The PDK used here is IHP SG13G2 with a modified .lib file: the timing, capacitance and power values were changed, while the .lef, .gds and wire RC files are unchanged. All results below are for the modified .lib, and differ from what the original PDK gives.

<file path="config.mk">
export PLATFORM = ihp-sg13g2
export DESIGN_NAME = four_way_mux_arbiter_flat
export DESIGN_NICKNAME = d
export VERILOG_FILES = /design/src/rtl/four_way_mux_arbiter_if.sv /design/src/rtl/four_way_mux_arbiter.sv /design/src/flat_wrapper.sv
export SDC_FILE = /design/constraint.sdc
export NUM_CORES = 1
export LEC_CHECK = 0
export ABC_AREA = 1
export BUFFER_PORTS_ARGS = -buffer_cell sg13g2_buf_2
export CAP_MARGIN = 20
export CORE_ASPECT_RATIO = 1.1
export CORE_UTILIZATION = 35
export CTS_BUF_LIST = sg13g2_buf_4 sg13g2_buf_8 sg13g2_buf_16
export CTS_CLUSTER_DIAMETER = 100
export DETAILED_ROUTE_END_ITERATION = 10
export HOLD_SLACK_MARGIN = 0.08
export LIB_FILES = /design/modified/sg13g2_stdcell_typ_1p20V_25C.lib
export PLACE_DENSITY = 0.55
export REMOVE_ABC_BUFFERS = 1
export SLEW_MARGIN = 30
export SYNTH_ARGS = -nofsm -noshare
export SYNTH_HDL_FRONTEND = slang
export SYNTH_SLANG_ARGS = --single-unit
</file>
<file path="constraint.sdc">
create_clock -name clk -period 1.7 [get_ports clk]
set_input_delay 0.085 -clock clk [delete_from_list [all_inputs] [get_ports clk]]
set_output_delay 0.085 -clock clk [all_outputs]
set_load 0.02 [all_outputs]
</file>
<file path="src/rtl/four_way_mux_arbiter_if.sv">
// four_way_mux_arbiter_if: request/grant bus between the requesters and the mux arbiter
interface four_way_mux_arbiter_if;
  logic [3:0] req;
  logic [3:0] gnt;
  logic [1:0] op;
  logic       bus_valid;
  logic       switch;
  modport master(output req, input gnt, op, bus_valid, switch);
  modport slave(input req, output gnt, op, bus_valid, switch);
endinterface

</file>
<file path="src/rtl/four_way_mux_arbiter.sv">
// four_way_mux_arbiter: round-robin owner of a 16-bit four-way mux with bounded hold time
module four_way_mux_arbiter #(
  parameter int MAX_HOLD = 4,
  parameter int CNT_W    = 3
) (
  input  logic                  clk,
  input  logic                  reset,
  four_way_mux_arbiter_if.slave bus
);
  typedef enum logic {IDLE, OWN} state_t;
  localparam logic [CNT_W-1:0] TOP = CNT_W'(MAX_HOLD - 1);
  state_t           state, state_n;
  logic [1:0]       last, last_n, op_n, ptr, win;
  logic [3:0]       gnt_n, mask, others;
  logic [CNT_W-1:0] cnt, cnt_n;
  logic             valid_n, sw_n, found, take;
  assign others = bus.req & ~bus.gnt;
  assign ptr    = state == IDLE ? last : bus.op;
  assign mask   = state == IDLE ? bus.req : others;
  // One search serves every grant path: from last when idle, from the owner (excluded) when owning
  always_comb begin
    found = 1'b0;
    win   = ptr;
    for (int k = 1; k <= 4; k++)
      if (!found && mask[2'(int'(ptr) + k)]) begin
        found = 1'b1;
        win   = 2'(int'(ptr) + k);
      end
  end
  always_comb begin
    state_n = state;
    last_n  = last;
    cnt_n   = cnt;
    gnt_n   = bus.gnt;
    op_n    = bus.op;
    valid_n = bus.bus_valid;
    sw_n    = 1'b0;
    take    = state == IDLE ? found : found && (!bus.req[bus.op] || cnt == TOP);
    if (take) begin
      state_n = OWN;
      gnt_n   = 4'b0001 << win;
      op_n    = win;
      last_n  = win;
      valid_n = 1'b1;
      sw_n    = 1'b1;
      cnt_n   = '0;
    end else if (state == OWN && !bus.req[bus.op]) begin
      state_n = IDLE;
      gnt_n   = 4'b0000;
      valid_n = 1'b0;
    end else if (state == OWN) begin
      cnt_n = cnt == TOP ? cnt : cnt + 1'b1;
    end
  end
  always_ff @(posedge clk or negedge reset)
    if (!reset) begin
      state         <= IDLE;
      last          <= 2'd3;
      cnt           <= '0;
      bus.gnt       <= 4'b0000;
      bus.op        <= 2'd0;
      bus.bus_valid <= 1'b0;
      bus.switch    <= 1'b0;
    end else begin
      state         <= state_n;
      last          <= last_n;
      cnt           <= cnt_n;
      bus.gnt       <= gnt_n;
      bus.op        <= op_n;
      bus.bus_valid <= valid_n;
      bus.switch    <= sw_n;
    end
endmodule

</file>
<file path="src/flat_wrapper.sv">
// flat-port wrapper written by rule: the top's interface ports become plain ports
module four_way_mux_arbiter_flat 
#(
  parameter int MAX_HOLD = 4,
  parameter int CNT_W    = 3
)
  (clk, reset, bus_req, bus_gnt, bus_op, bus_bus_valid, bus_switch);
  four_way_mux_arbiter_if bus_i ();
  input  logic clk;
  input  logic reset;
  input wire logic [$bits(bus_i.req)-1:0] bus_req;
  output wire logic [$bits(bus_i.gnt)-1:0] bus_gnt;
  output wire logic [$bits(bus_i.op)-1:0] bus_op;
  output wire logic [$bits(bus_i.bus_valid)-1:0] bus_bus_valid;
  output wire logic [$bits(bus_i.switch)-1:0] bus_switch;
  assign bus_i.req = bus_req;
  assign bus_gnt = bus_i.gnt;
  assign bus_op = bus_i.op;
  assign bus_bus_valid = bus_i.bus_valid;
  assign bus_switch = bus_i.switch;
  four_way_mux_arbiter #(.MAX_HOLD(MAX_HOLD), .CNT_W(CNT_W)) u_core (.clk(clk), .reset(reset), .bus(bus_i));
endmodule
</file>
<file path="ihp-sg13g2_excerpts/config.mk">
# Excerpt of ihp-sg13g2/config.mk
# The design's config.mk overrides what is set with ?=.
export DONT_USE_CELLS += \
sg13g2_lgcp_1 \
sg13g2_sighold \
sg13g2_slgcp_1 \
sg13g2_dfrbp_2
export IO_PLACER_V ?= Metal2
export IO_PLACER_H ?= Metal3
export MIN_ROUTING_LAYER    ?= Metal2
export MAX_ROUTING_LAYER    ?= Metal5
</file>
<file path="ihp-sg13g2_excerpts/tech.lef">
# Excerpt of ihp-sg13g2/lef/sg13g2_tech.lef
LAYER Metal2
  TYPE ROUTING ;
  DIRECTION VERTICAL ;
  PITCH 0.48 ;
  WIDTH 0.20 ;
END Metal2
LAYER Metal3
  TYPE ROUTING ;
  DIRECTION HORIZONTAL ;
  PITCH 0.42 ;
  WIDTH 0.20 ;
END Metal3
LAYER Metal4
  TYPE ROUTING ;
  DIRECTION VERTICAL ;
  PITCH 0.48 ;
  WIDTH 0.20 ;
END Metal4
LAYER Metal5
  TYPE ROUTING ;
  DIRECTION HORIZONTAL ;
  PITCH 0.42 ;
  WIDTH 0.20 ;
END Metal5
# Excerpt of ihp-sg13g2/lef/sg13g2_stdcell.lef
SITE CoreSite
  CLASS CORE ;
  SIZE 0.48 BY 3.78 ;
END CoreSite
</file>
<file path="ihp-sg13g2_excerpts/setRC.tcl">
# Excerpt of ihp-sg13g2/setRC.tcl
# Resistance in kohm and capacitance in pF, per um of wire. Final timing uses extracted values instead.
set_layer_rc -layer Metal2 -resistance 2.53519E-03 -capacitance 1.69121E-04
set_layer_rc -layer Metal3 -resistance 1.54329E-03 -capacitance 1.82832E-04
set_layer_rc -layer Metal4 -resistance 6.31424E-04 -capacitance 1.66454E-04
set_layer_rc -layer Metal5 -resistance 6.84051E-04 -capacitance 8.57431E-05
set_wire_rc -signal -resistance 2.07259E-03 -capacitance 1.73072E-04
set_wire_rc -clock -resistance 2.48603E-03 -capacitance 1.44812E-04
</file>
<file path="ihp-sg13g2_excerpts/modified/cells.lib">
/* modified .lib: these are not the original PDK's values */
/* An excerpt, not the whole library; the values are the modified ones that the flow read. It holds,
   for a selection of cell families, the type with the most instances after synthesis (run 1). Some
   cells of the worst setup path after synthesis (run 1) are included. Some of that path's arcs have
   their delay table, with only the index points near the path's slews and loads. Of an arc's
   conditions, only those that set its delay on the path are kept. The other tables are samples, cut
   to their first index points. Other cells, attributes and tables are omitted. */
/* /design/modified/sg13g2_stdcell_typ_1p20V_25C.lib (modified) */
library (sg13g2_stdcell_typ_1p20V_25C) {
  delay_model : table_lookup;
  capacitive_load_unit (1,pf);
  leakage_power_unit : "1pW";
  time_unit : "1ns";
  voltage_unit : "1V";
  nom_voltage : 1.2;
  power_lut_template (POWER_7x7ds1) {
    variable_1 : input_transition_time;
    variable_2 : total_output_net_capacitance;
  }
  lu_table_template (TIMING_DELAY_7x7ds1) {
    variable_1 : input_net_transition;
    variable_2 : total_output_net_capacitance;
  }
  power_lut_template (passive_POWER_7x1ds1) {
    variable_1 : input_transition_time;
  }
  cell (sg13g2_a21oi_1) {
    area : 9.072;
    cell_leakage_power : 64.1071;
    pin (Y) {
      direction : "output";
      function : "!((A1*A2)+B1)";
      internal_power () {
        related_pin : "B1";
        rise_power (POWER_7x7ds1) {
          index_1 ("0.0186, 0.0966, 0.174");
          index_2 ("0.001, 0.0234, 0.039");
          values ( \
            "0.00213864, 0.00256534, 0.00252598", \
            "0.00208195, 0.00232801, 0.00237381", \
            "0.00222881, 0.00225501, 0.00231175" \
          );
        }
      }
    }
    pin (A1) {
      direction : "input";
      capacitance : 0.00319476;
    }
    pin (A2) {
      direction : "input";
      capacitance : 0.00323246;
    }
    pin (B1) {
      direction : "input";
      capacitance : 0.00305099;
    }
  }
  cell (sg13g2_a21oi_2) {
    area : 14.5152;
    pin (Y) {
      direction : "output";
      function : "!((A1*A2)+B1)";
      timing () {
        related_pin : "B1";
        timing_sense : negative_unate;
        timing_type : combinational;
        when : "(A1 * !A2)";
        cell_rise (TIMING_DELAY_7x7ds1) {
          index_1 ("0.0186, 0.0966, 0.174");
          index_2 ("0.001, 0.0468");
          values ( \
            "0.0430131, 0.189602", \
            "0.0706781, 0.227304", \
            "0.0868507, 0.263578" \
          );
        }
      }
    }
    pin (A1) {
      direction : "input";
      capacitance : 0.00616182;
    }
    pin (A2) {
      direction : "input";
      capacitance : 0.0064451;
    }
    pin (B1) {
      direction : "input";
      capacitance : 0.00597852;
    }
  }
  cell (sg13g2_buf_8) {
    area : 23.5872;
    cell_leakage_power : 574.933;
    pin (X) {
      direction : "output";
      function : "A";
      timing () {
        related_pin : "A";
        timing_sense : positive_unate;
        timing_type : combinational;
        cell_fall (TIMING_DELAY_7x7ds1) {
          index_1 ("0.0186, 0.0966");
          index_2 ("0.001, 0.1872, 0.312");
          values ( \
            "0.0983436, 0.200591, 0.256311", \
            "0.156309, 0.260444, 0.316257" \
          );
        }
      }
    }
    pin (A) {
      direction : "input";
      capacitance : 0.0114781;
    }
  }
  cell (sg13g2_dfrbpq_1) {
    area : 48.9888;
    cell_leakage_power : 229.732;
    pin (Q) {
      direction : "output";
      function : "IQ";
      timing () {
        related_pin : "CLK";
        timing_sense : non_unate;
        timing_type : rising_edge;
        cell_rise (TIMING_DELAY_7x7ds1) {
          index_1 ("0.0186, 0.0966");
          index_2 ("0.039, 0.0648");
          values ( \
            "0.280764, 0.356947", \
            "0.321322, 0.397125" \
          );
        }
      }
    }
    pin (CLK) {
      direction : "input";
      capacitance : 0.00318513;
      internal_power () {
        rise_power (passive_POWER_7x1ds1) {
          index_1 ("0.0186, 0.0966");
          values ( \
            "0.0187796, 0.0181228" \
          );
        }
      }
    }
    pin (D) {
      direction : "input";
      capacitance : 0.00163256;
    }
    pin (RESET_B) {
      direction : "input";
      capacitance : 0.00584966;
    }
    ff (IQ,IQN) {
      clear : "RESET_B'";
      clocked_on : "CLK";
      next_state : "D";
    }
  }
  cell (sg13g2_inv_1) {
    area : 5.4432;
    cell_leakage_power : 42.2121;
    pin (Y) {
      direction : "output";
      function : "!(A)";
      timing () {
        related_pin : "A";
        timing_sense : negative_unate;
        timing_type : combinational;
        cell_rise (TIMING_DELAY_7x7ds1) {
          index_1 ("0.0186, 0.0966, 0.174");
          index_2 ("0.001, 0.0234, 0.039");
          values ( \
            "0.0226212, 0.0933866, 0.140951", \
            "0.0438167, 0.140117, 0.189576", \
            "0.0544052, 0.177133, 0.232361" \
          );
        }
      }
      internal_power () {
        related_pin : "A";
        rise_power (POWER_7x7ds1) {
          index_1 ("0.0186, 0.0966");
          index_2 ("0.001, 0.0234");
          values ( \
            "0.00242939, 0.00312405", \
            "0.00242867, 0.00273736" \
          );
        }
      }
    }
    pin (A) {
      direction : "input";
      capacitance : 0.00407178;
    }
  }
  cell (sg13g2_nand2_1) {
    area : 7.2576;
    cell_leakage_power : 30.8733;
    pin (Y) {
      direction : "output";
      function : "!(A*B)";
      timing () {
        related_pin : "B";
        timing_sense : negative_unate;
        timing_type : combinational;
        cell_rise (TIMING_DELAY_7x7ds1) {
          index_1 ("0.0186, 0.0966");
          index_2 ("0.001, 0.0234");
          values ( \
            "0.0399834, 0.136258", \
            "0.0788773, 0.201544" \
          );
        }
      }
    }
    pin (A) {
      direction : "input";
      capacitance : 0.00334768;
    }
    pin (B) {
      direction : "input";
      capacitance : 0.00345462;
    }
  }
  cell (sg13g2_nor2_1) {
    area : 7.2576;
    cell_leakage_power : 49.7541;
    pin (Y) {
      direction : "output";
      function : "!(A+B)";
      timing () {
        related_pin : "A";
        timing_sense : negative_unate;
        timing_type : combinational;
        cell_rise (TIMING_DELAY_7x7ds1) {
          index_1 ("0.0186, 0.0966");
          index_2 ("0.001, 0.0234");
          values ( \
            "0.0687946, 0.283584", \
            "0.107601, 0.334626" \
          );
        }
      }
    }
    pin (A) {
      direction : "input";
      capacitance : 0.00453061;
    }
    pin (B) {
      direction : "input";
      capacitance : 0.0043494;
    }
  }
  cell (sg13g2_o21ai_1) {
    area : 9.072;
    cell_leakage_power : 60.7872;
    pin (Y) {
      direction : "output";
      function : "!((A1+A2)*B1)";
      timing () {
        related_pin : "A1";
        timing_sense : negative_unate;
        timing_type : combinational;
        cell_rise (TIMING_DELAY_7x7ds1) {
          index_1 ("0.0186, 0.0966, 0.174");
          index_2 ("0.001, 0.0234, 0.039");
          values ( \
            "0.0868939, 0.290715, 0.430279", \
            "0.123953, 0.332842, 0.472774", \
            "0.148049, 0.368895, 0.509339" \
          );
        }
      }
    }
    pin (A1) {
      direction : "input";
      capacitance : 0.00451788;
    }
    pin (A2) {
      direction : "input";
      capacitance : 0.0044764;
    }
    pin (B1) {
      direction : "input";
      capacitance : 0.0043009;
    }
  }
  cell (sg13g2_xnor2_1) {
    area : 14.5152;
    cell_leakage_power : 81.8021;
    pin (Y) {
      direction : "output";
      function : "!(A^B)";
      timing () {
        related_pin : "A";
        timing_sense : positive_unate;
        timing_type : combinational;
        when : "B";
        cell_rise (TIMING_DELAY_7x7ds1) {
          index_1 ("0.0186, 0.0966, 0.174");
          index_2 ("0.001, 0.0234");
          values ( \
            "0.0918852, 0.177538", \
            "0.130927, 0.21782", \
            "0.157632, 0.245926" \
          );
        }
      }
    }
    pin (A) {
      direction : "input";
      capacitance : 0.00573423;
    }
    pin (B) {
      direction : "input";
      capacitance : 0.00519008;
    }
  }
}
</file>
(results with the modified .lib)
Yosys cells after proc, flatten, opt, wreduce, memory -nomap -nowiden
Cells that the tools add are included.

operators by class
  add/sub/neg operators = 5
  order comparisons = 5
  equality and inequality tests = 3
  shift-type cells = 1
  muxes and demuxes = 34
  bitwise logic cells = 2
  reductions and logical operators = 13

operator list
  kind                 count
  $mux 1               17
  $lt 2x4->1 const B   4
  $mux 3               4
  $mux 4               3
  $bmux 1 s2           5
  $mux 2               5
  $logic_and 1x1->1    5
  $add 2x1->2 const B  2
  $add 2x2->2 const B  2
  $and 4x4->4          1
  $logic_not 1->1      4
  $ne 2x1->1 const B   2
  $not 4->4            1
  $reduce_bool 2->1    2
  $shl 1x2->4 const A  1
  $add 3x1->3 const B  1
  $eq 3x2->1 const B   1
  $lt 2x3->1 const B   1
  $reduce_and 3->1     1
  $logic_or 1x1->1     1

word-level totals
  register bits = 13
  input bits = 6
  word-level logic and storage cells = 69

Longest topological paths before layout
Gate-level depths: netlist (run 1).

  word-level depth = 20
  mapped depth = 14

Worst setup path after synthesis (run 1)
OpenSTA, ideal clock, no wires.

  kind = reg2reg
  from = register, netlist name u_core.bus.bus_valid
  to = register, netlist name u_core.bus.gnt[0]
  library setup time = 0.136 ns
  data arrival time = 1.820 ns
  data required time = 1.564 ns
  slack = -0.255 ns
  cell stages (with the launch flop) = 11
  cell sequence = dfrbpq_1 -> nand2_1 -> nand2_2 -> xnor2_1 -> nand2_1 -> a21oi_2 -> a21oi_2 -> buf_8 -> a21oi_2 -> nand2_1 -> nand2_1

The excerpt's cells in the synthesized netlist (run 1)
cells by type
  library cell     count  area of all instances (um2)
  a21oi_1          33     299.4
  inv_1            33     179.6
  nand2_1          20     145.2
  dfrbpq_1         13     636.9
  o21ai_1          6      54.4
  xnor2_1          4      58.1
  nor2_1           4      29.0
  a21oi_2          3      43.5
  buf_8            1      23.6
  other types (3)  12     121.5
  total            129    1,591.2

Cell delays on the worst setup path before layout (run 1)
OpenSTA, ideal clock, no wires.

launch
  kind = reg2reg
  launch clock arrival = 0.0000 ns

arcs
  library cell  pins    edge in and out  input transition (ns)  fanout  load capacitance (pF)  cell delay (ns)
  dfrbpq_1      CLK->Q  rise->rise       0.0000                 11      0.0613                 0.3371
  nand2_1       A->Y    rise->fall       0.2704                 5       0.0191                 0.3104
  nand2_2       B->Y    fall->rise       0.2438                 4       0.0179                 0.1724
  xnor2_1       A->Y    rise->rise       0.1333                 1       0.0034                 0.1530
  nand2_1       A->Y    rise->fall       0.1417                 2       0.0094                 0.1626
  a21oi_2       A1->Y   fall->rise       0.1276                 4       0.0199                 0.1435
  a21oi_2       A1->Y   rise->fall       0.1205                 2       0.0153                 0.1132
  buf_8         A->X    fall->fall       0.0839                 10      0.0357                 0.1662
  a21oi_2       B1->Y   fall->rise       0.0482                 4       0.0136                 0.0948
  nand2_1       A->Y    rise->fall       0.0979                 1       0.0033                 0.0979
  nand2_1       B->Y    fall->rise       0.0697                 1       0.0016                 0.0686

at the end point
  data arrival time = 1.8197 ns
  data required time = 1.5645 ns
  slack = -0.2552 ns

(results with the modified .lib)
==> results.md, run 1 <==
- Status: complete, but fails checks
- Failing checks: negative setup slack
- Reg2Reg Depth: 9
- Pre-CTS setup slack: -331 ps
- Hold path depth: 2
- CP peak stage delay: between 300 and 400 ps
- Hold path start: u_core.cnt[2]
- IO Pins: 14
- Clock Latency Late Sink: about 300 ps
- Min-Delay Path Class: flip-flop to flip-flop
- Startpoint types: flip-flop
- Initial antenna violation count: 0
- Gpl congestion: 0.460
- Cell Chain, Critical Path: o21ai_1 -> buf_2 -> a21oi_2 -> inv_2 -> a21oi_2 -> a21oi_2 -> xnor2_1 -> nand3_1 -> nand2_1
- Syn_area_per_cell: between 10 and 15 µm²
- Critical path's top delay family: compound AO/OA/AOI/OAI gates
- Setup violators final: 13
- Vias per inst: about 5.3
- DRC violations left: 0
- Ratio of cells with drive above 1 in the final layout: a little over a quarter
- Most frequent cells in the layout: 31 x inv_1, 30 x buf_1, 22 x a21oi_1
- Worst R2R Setup Slack: -230 ps
- Crit path required time: ~1900 ps
- Gr usage total: under 10%
- Endpoints failing hold: 0
- Number of detailed-route iterations in the first pass: 4
- Fin util: between 40 and 50%
- DP HPWL: 2690 µm
- Pins over their fanout limit: 0
- CTS H-Tree Depth: 1
- Yosys cell types: 12
- Max-cap violations: 0
- Slew Viols, Final: 0
- Max Clock Freq: ~0.52 GHz
- Period utilisation layout: 113%
- DIE WIDTH: a little under 100 µm
- Synth Instances: 129
- CP Max Fanout: 8
- Worst r2r dst: u_core.bus.gnt[2]
- Yosys warnings: 1
- Hold Path Sink: u_core.cnt[2]
- RSZ-0062 raised after global routing: true
- Slew headroom: 83.4%
- CTS max path bufs: 2
- Initial Util: between 30% and 40%
- Tap cells: 0
- Core area: between 4000 and 5000 µm²
- Worst r2r src: u_core.bus.bus_valid
- Die area: approximately 10000 µm²
- Commonest non-fill, non-tap cell in the layout: inv_1
- Skew final: about 9.4 ps
- FF+latch count, synth: 13
- GR Overflow Total: 0
- Setup Crit Path Kind: flip-flop to flip-flop
- Die Y: 106 µm
- Fin nets: approximately 190
- Vias in the first global route: around 980
- Area growth syn-to-layout: 31.8%
- Tightest Pin Transition: about 420 ps
- Root Buffer: buf_4
- Setup WS post-layout: -226 ps
- Fillcell total: 279
- Pin count of the biggest net entering global routing: 9
- Worst Setup End Kind: flip-flop
- Sequential share of the synthesized area: roughly two fifths
- Slowest-stage cell, CP: o21ai_1
- Final WL: 3260 µm
- Min Tclk post-route: just under 2000 ps
- Port-buffer cells: 13
- First-pass GRT wire length: approximately 5600 µm
- WL per Instance: 18.1 µm
- Starting DRT DRC Count: 84
- Most frequent CP cell: a21oi_2
- Total clock sinks: 13
- Vias: about 950
- # rows: 18
- ANT nets after route: 0
- Post-synthesis cell area: between 1500 and 2000 µm²
- CTS tree: built
- CTS buffer count: 3
- Crit path buf inv count: 2
- WP data arrival: ~2100 ps
- Reg clk slew, reported paths: roughly 90 ps
- ANT cells: 0
==> cells in the mapped netlist (all sizes together) <==
library cell  instances  area, µm²
xnor2                 4       58.1
a22oi                 1       10.8
buf                   1       23.6
inv                  33        180
nand2                26        210
nor2                  4       29.0
dfrbpq               13        637
o21ai                 6       54.4
nand3                 5       45.4
a21oi                36        343
==> worst min-delay path, delay by kind of cell, from the launching register on <==
kind	cells	cell delay, ps
DFF	1	220
buffers and inverters	1	40
AOI/OAI and AO/OA	1	30
==> worst max-delay path by stage <==
stage	cells past startpoint	start	slack [ps]	to
after floorplan	10	u_core.bus.bus_valid	-250	u_core.bus.op[1]
after global placement	12	u_core.bus.bus_valid	-290	u_core.bus.gnt[1]
after detailed placement	12	u_core.bus.bus_valid	-330	u_core.bus.gnt[1]
after CTS	10	u_core.bus.bus_valid	-230	u_core.bus.gnt[0]
after global routing	10	u_core.bus.bus_valid	-400	u_core.bus.gnt[2]
final	9	u_core.bus.bus_valid	-230	u_core.bus.gnt[2]
==> stage by stage <==
| stage | std cells | area [µm²] | hold slack (ps) | setup TNS, ps |
|---|---|---|---|---|
| final | 180 | 2100 | 318 | -2140 |
| after global routing | 180 | 2100 | 342 | -4140 |
| after CTS | 177 | 2040 | 90.5 | -2050 |
| after detailed placement | 172 | 1910 | 297 | -3030 |
| after global placement | 172 | 1910 | 292 | -2270 |
| after floorplan | 128 | 1570 | 188 | -1690 |
==> layer usage <==
layer	GRT usage, %	wire (µm)	share of wire (%)
Metal2	13.5	1940	60
Metal4	0	68	2.1
Metal3	6.75	1250	38
Metal5	0	0	0
==> sequential cells by signal, indices dropped and copies added, names as in the netlist <==
name and cells:
u_core.last 2, u_core.bus.switch 1, u_core.bus.op 2, u_core.bus.gnt 4, u_core.bus.bus_valid 1, u_core.cnt 3
==> what timing repair did <==
action                                 4_1_cts  5_1_grt
setup endpoints to repair                   13       13
setup buffers                                1        2
pin swaps                                    4        6
resized for setup                           17        5
hold buffers                                 0        1
endpoints found under the hold margin        0        5
==> area by class of cell <==
cell class,instances,area [µm²],share of cell area (%)
Timing Repair Buffer,48,403,19.2
Clock inverter,1,5.44,0.260
Multi-Input combinational cell,82,822,39.2
Inverter,33,185,8.82
Clock buffer,3,43.5,2.08
Sequential cell,13,639,30.4
==> kinds of logic after synthesis <==
group	Yosys count	share of synthesized area [%]
compound gates	43	25.7
buf+inv	34	12.8
simple gates	35	17.9
flops	13	40.0
xor+xnor	4	3.65
Power of run 1 is not shown: default switching activity piles up to over one toggle a cycle in this logic, so the estimate is an artifact.
==> run 2: changes to the inputs <==
CTS_BUF_LIST = unset   (was sg13g2_buf_4 sg13g2_buf_8 sg13g2_buf_16)
SKIP_LAST_GASP = 1   (was unset)
(results with the modified .lib)
==> run 2 against run 1 <==
  * Register-to-register slack got worse by 20 ps
  * Largest cell class unchanged
  * Final area fell by 0.61%
  * Sequential cell count did not move
  * Core utilization fell by 0.29 points
  * Via count fell by 1.2%
  * The flow still finishes with violations (negative setup slack)
  * Maximum frequency fell by 0.89%
  * Sequential share of layout area rose by 0.19 points
  * Clock-buffer cell count rose by 1
  * Non-clock buffer count did not move
==> results.md, run 2 (synthesis gave the netlist of run 1 again) <==
- Total clock sinks: 13
- Endpoints failing hold: 0
- Vias in the first global route: approximately 1000
- ANT cells: 0
- Die area: between 10000 and 15000 µm²
- Setup WS post-layout: -243 ps
- Most frequent cells in the layout: 30 x inv_1, 29 x buf_1, 22 x buf_2
- DRC violations left: 0
- Cell Chain, Critical Path: o21ai_1 -> buf_2 -> a21oi_2 -> inv_2 -> a21oi_2 -> a21oi_2 -> xnor2_1 -> nand3_1 -> nand2_1
- Vias: 941
- Startpoint types: flip-flop
- Period utilisation layout: 114%
- Max-cap violations: 0
- Slew Viols, Final: 0
- Root Buffer: buf_2
- Number of detailed-route iterations in the first pass: 4
- Non-filler cells in the finished layout: 180
- Ratio of cells with drive above 1 in the final layout: approximately 29%
- Fin nets: roughly 190
- Starting DRT DRC Count: slightly below 80
- Status: complete, but fails checks
- Metal4 wire len: approximately 65 µm
- Area growth syn-to-layout: 31.0%
- CTS buffer count: 3
- Min Tclk post-route: slightly below 2000 ps
- Metal3 wire len: around 1200 µm
- First-pass GRT wire length: between 5000 and 6000 µm
- Pins over their fanout limit: 0
- DP HPWL: around 2700 µm
- Fin util: 48.0%
- Metal2 WL: roughly 1900 µm
- Min-Delay Path Class: flip-flop to flip-flop
- Slowest-stage cell, CP: o21ai_1
- RSZ-0062 raised after global routing: true
- Max FFs per register: 4
- Largest regs: u_core.bus.gnt (4), u_core.cnt (3)
- Failing checks: negative setup slack
- Initial antenna violation count: 0
- CTS tree: built
- Final WL: approximately 3200 µm
- CP peak stage delay: around 360 ps
- WP data arrival: 2130 ps
- Setup violators final: 13
- Die Y: between 100 and 150 µm
- GR Overflow Total: 0
- CTS H-Tree Depth: 1
- Vias per inst: around 5.2
- Most frequent CP cell: a21oi_2
- WL per Instance: around 18 µm
- Port-buffer cells: 13
- Clock Latency Late Sink: 310 ps
- Gr usage total: roughly 5.0%
- Placed insts: around 170
- Slew headroom: a little over four fifths
- Crit path required time: 1880 ps
- Tightest Pin Transition: approximately 410 ps
- Tap cells: 0
- Initial Util: 36.6%
- Biggest register: u_core.bus.gnt
- Worst Setup End Kind: flip-flop
- Pin count of the biggest net entering global routing: 9
- Gpl congestion: roughly 0.46
- # rows: 18
- Max Clock Freq: just over 0.5 GHz
- Commonest non-fill, non-tap cell in the layout: inv_1
- ANT nets after route: 0
- DIE WIDTH: a little under 100 µm
- IO Pins: 14
- CTS max path bufs: 2
- Skew final: roughly 16 ps
- CP Max Fanout: 8
- Core area: ~4300 µm²
- Setup Crit Path Kind: flip-flop to flip-flop
- Reg clk slew, reported paths: about 140 ps
## run 2: critical path: cells and delay by family, from the launching register on
kind / cells / cell delay (ps)
DFF: 1 / 300
AOI/OAI and AO/OA: 4 / 610
and+or+nand+nor: 2 / 300
xor gates and xnor gates: 1 / 280
buffers and inverters: 2 / 330
## run 2: stage by stage
stage	setup TNS [ps]	hold slack [ps]	cell area, µm²	setup slack [ps]
after floorplan	-1690	188	1570	-250
after global placement	-2270	292	1910	-290
after detailed placement	-3030	297	1910	-331
after CTS	-1930	329	2050	-219
after global routing	-4250	350	2080	-410
final	-2210	325	2080	-243
## run 2: path summary, 6_finish.rpt
check / slack, ps / to / start / cells after the start
worst max-delay path: -240 / u_core.bus.gnt[0] / u_core.bus.bus_valid / 9
worst min-delay path: 330 / u_core.cnt[2] / u_core.cnt[2] / 2
min in group asynchronous: 680 / u_core.bus.switch / reset / 2
worst max register to register: -240 / u_core.bus.gnt[0] / u_core.bus.bus_valid / 9
max in group asynchronous: 490 / u_core.last[0] / reset / 3
worst min register to register: 330 / u_core.cnt[2] / u_core.cnt[2] / 2
## run 2: cell type report
class,count,area (µm²)
clock buffers,4,36.3
fillers,277,2260
inverters,33,185
multi-input cells,82,835
flip-flops and latches,13,639
repair buffers,48,390
## run 2: repair_timing
item / in CTS / in global routing
hold buffers: 1 / 0
setup buffers: 1 / 2
pin swaps: 4 / 5
resized for setup: 21 / 4
endpoints found under the hold margin: 5 / 0
endpoints found under the setup margin: 13 / 13
## run 2: layer usage
metal,vias up,track usage (%),part of all wire [%]
Metal5,-,0,0
Metal4,0,0,2.0
Metal3,10,6.82,39
Metal2,412,14.0,59
Metal1,519,-,-
Power of run 2 is left out for the same reason.
==> run 3: changes to the inputs <==
RECOVER_POWER = 25   (was unset)
SLEW_MARGIN = 10   (was 30)
(results with the modified .lib)
==> run 3 against run 2 <==
  * The run still ends with negative setup slack unresolved
  * Via count did not move
  * Clock-buffer cell count unchanged
  * Clock skew stayed put
  * Core utilization is essentially flat
  * Worst setup slack stayed put
  * Sequential cell count unchanged
  * Routed wire length is essentially flat
  * Critical path depth unchanged
  * Sequential share of layout area about the same
  * First-iteration DRC count stayed put
  * Register-to-register slack about the same
  * Maximum frequency stayed put
  * Critical endpoint unchanged
  * Largest cell class unchanged
  * Highest routed layer unchanged
==> results.md, run 3 (synthesis gave the netlist of run 1 again) <==
- Status: complete, but fails checks
- Failing checks: negative setup slack
- Min-Delay Path Class: flip-flop to flip-flop
- CP Max Fanout: 8
- CTS tree: built
- Period utilisation layout: 114%
- Endpoints failing hold: 0
- Min Tclk post-route: between 1500 and 2000 ps
- Fin nets: approximately 190
- RSZ-0062 raised after global routing: true
- Core area: 4340 µm²
- IO Pins: 14
- Pin count of the biggest net entering global routing: 9
- Final WL: roughly 3200 µm
- Vias in the first global route: ~1000
- Area growth syn-to-layout: 30.9%
- Pins over their fanout limit: 0
- Reg2Reg Depth: 9
- Initial antenna violation count: 0
- Setup violators final: 13
- CTS H-Tree Depth: 1
- Slew headroom: between 80 and 90%
- Critical path depth: 9
- Clock Latency Late Sink: ~310 ps
- CTS buffer count: 3
- DRC violations left: 0
- Slowest-stage cell, CP: o21ai_1
- Initial Util: between 30% and 40%
- Skew final: ~16 ps
- Reg clk slew, reported paths: 140 ps
- WL per Instance: about 18 µm
- Slew Viols, Final: 0
- DP HPWL: 2690 µm
- Starting DRT DRC Count: just under 80
- Crit path buf inv count: 2
- Worst Setup End Kind: flip-flop
- Gr usage total: between 4 and 5%
- Root Buffer: buf_2
- Die area: approximately 10000 µm²
- Most frequent CP cell: a21oi_2
- Setup Crit Path Kind: flip-flop to flip-flop
- Cell Chain, Critical Path: o21ai_1 -> buf_2 -> a21oi_2 -> inv_2 -> a21oi_2 -> a21oi_2 -> xnor2_1 -> nand3_1 -> nand2_1
- Port-buffer cells: 13
- Total clock sinks: 13
- Max FFs per register: 4
- GR Overflow Total: 0
- Vias per inst: 5.23
- Tightest Pin Transition: slightly above 400 ps
- Crit path capture: u_core.bus.gnt[0]
- # rows: 18
- ANT cells: 0
- Worst R2R Setup Slack: -240 ps
- ANT nets after route: 0
- Largest regs: u_core.bus.gnt (4), u_core.cnt (3)
- Worst r2r dst: u_core.bus.gnt[0]
- Fin util: 48.0%
- Worst r2r src: u_core.bus.bus_valid
- Most frequent cells in the layout: 30 x inv_1, 30 x buf_1, 21 x a21oi_1, 21 x buf_2, 16 x nand2_1
- Startpoint types: flip-flop
- CP peak stage delay: ~360 ps
- DIE WIDTH: roughly 100 µm
- Critical path's top delay family: compound AO/OA/AOI/OAI gates
- Max-cap violations: 0
- Biggest register: u_core.bus.gnt
- First-pass GRT wire length: between 5000 and 6000 µm
- CTS max path bufs: 2
- Crit path required time: 1880 ps
- Max Clock Freq: just over 0.5 GHz
- Vias: between 900 and 1000
- Setup WS post-layout: -243 ps
- Die Y: around 110 µm
- Tap cells: 0
- Crit. Startpoint: u_core.bus.bus_valid
- WP data arrival: about 2100 ps
- Gpl congestion: 0.460
- Ratio of cells with drive above 1 in the final layout: 28.3%
- Number of detailed-route iterations in the first pass: 4
[run 3: cell types whose count changed in the layout (fill, tap and decap cells not counted)]
cell   previous run  this run
buf_1            29        30
buf_2            22        21
[run 3: layout make-up]
class / instances / area [µm²]
multi-input cells: 82 / 835
fillers: 278 / 2260
inverters: 33 / 185
clock buffers: 4 / 36.3
repair buffers: 48 / 388
flip-flops and latches: 13 / 639
[run 3: metal layers]
metal	routed length, µm	track usage [%]	up-vias	part of all wire [%]
Metal5	0	0	-	0
Metal4	65	0	0	2.0
Metal2	1900	14.0	412	59
Metal3	1250	6.82	10	39
Metal1	-	-	519	-
[run 3: worst register-to-register path: stages, from the launching register on]
cell and delay, ps:
dfrbpq_2 300, o21ai_1 360, buf_2 290, a21oi_2 50, inv_2 40, a21oi_2 60, a21oi_2 140, xnor2_1 280
nand3_1 190, nand2_1 110
[run 3: worst min-delay path by stage]
| stage | start | endpoint | slack (ps) | depth (start not counted) |
|---|---|---|---|---|
| after detailed placement | u_core.cnt[1] | u_core.cnt[1] | 300 | 2 |
| final | u_core.cnt[2] | u_core.cnt[2] | 330 | 2 |
| after global placement | u_core.cnt[2] | u_core.cnt[2] | 290 | 2 |
| after global routing | u_core.cnt[1] | u_core.cnt[1] | 350 | 2 |
| after floorplan | reset | u_core.bus.bus_valid | 190 | 0 |
| after CTS | u_core.cnt[1] | u_core.cnt[1] | 330 | 2 |
[run 3: metrics by stage]
step	setup WS [ps]	instance area, µm²	std cells	setup TNS [ps]	hold WS, ps
finish	-243	2080	180	-2210	325
CTS	-219	2050	178	-1930	329
global route	-410	2080	180	-4250	350
floorplan	-250	1570	128	-1690	188
global placement	-290	1910	172	-2270	292
detailed placement	-331	1910	172	-3030	297
[run 3: repair_timing]
action / 4_1_cts / 5_1_grt
setup buffers: 1 / 2
pin swaps: 4 / 5
gates resized for setup: 21 / 4
setup endpoints to repair: 13 / 13
hold buffers: 1 / 0
endpoints found under the hold margin: 5 / 0
Power of run 3 is left out for the same reason.
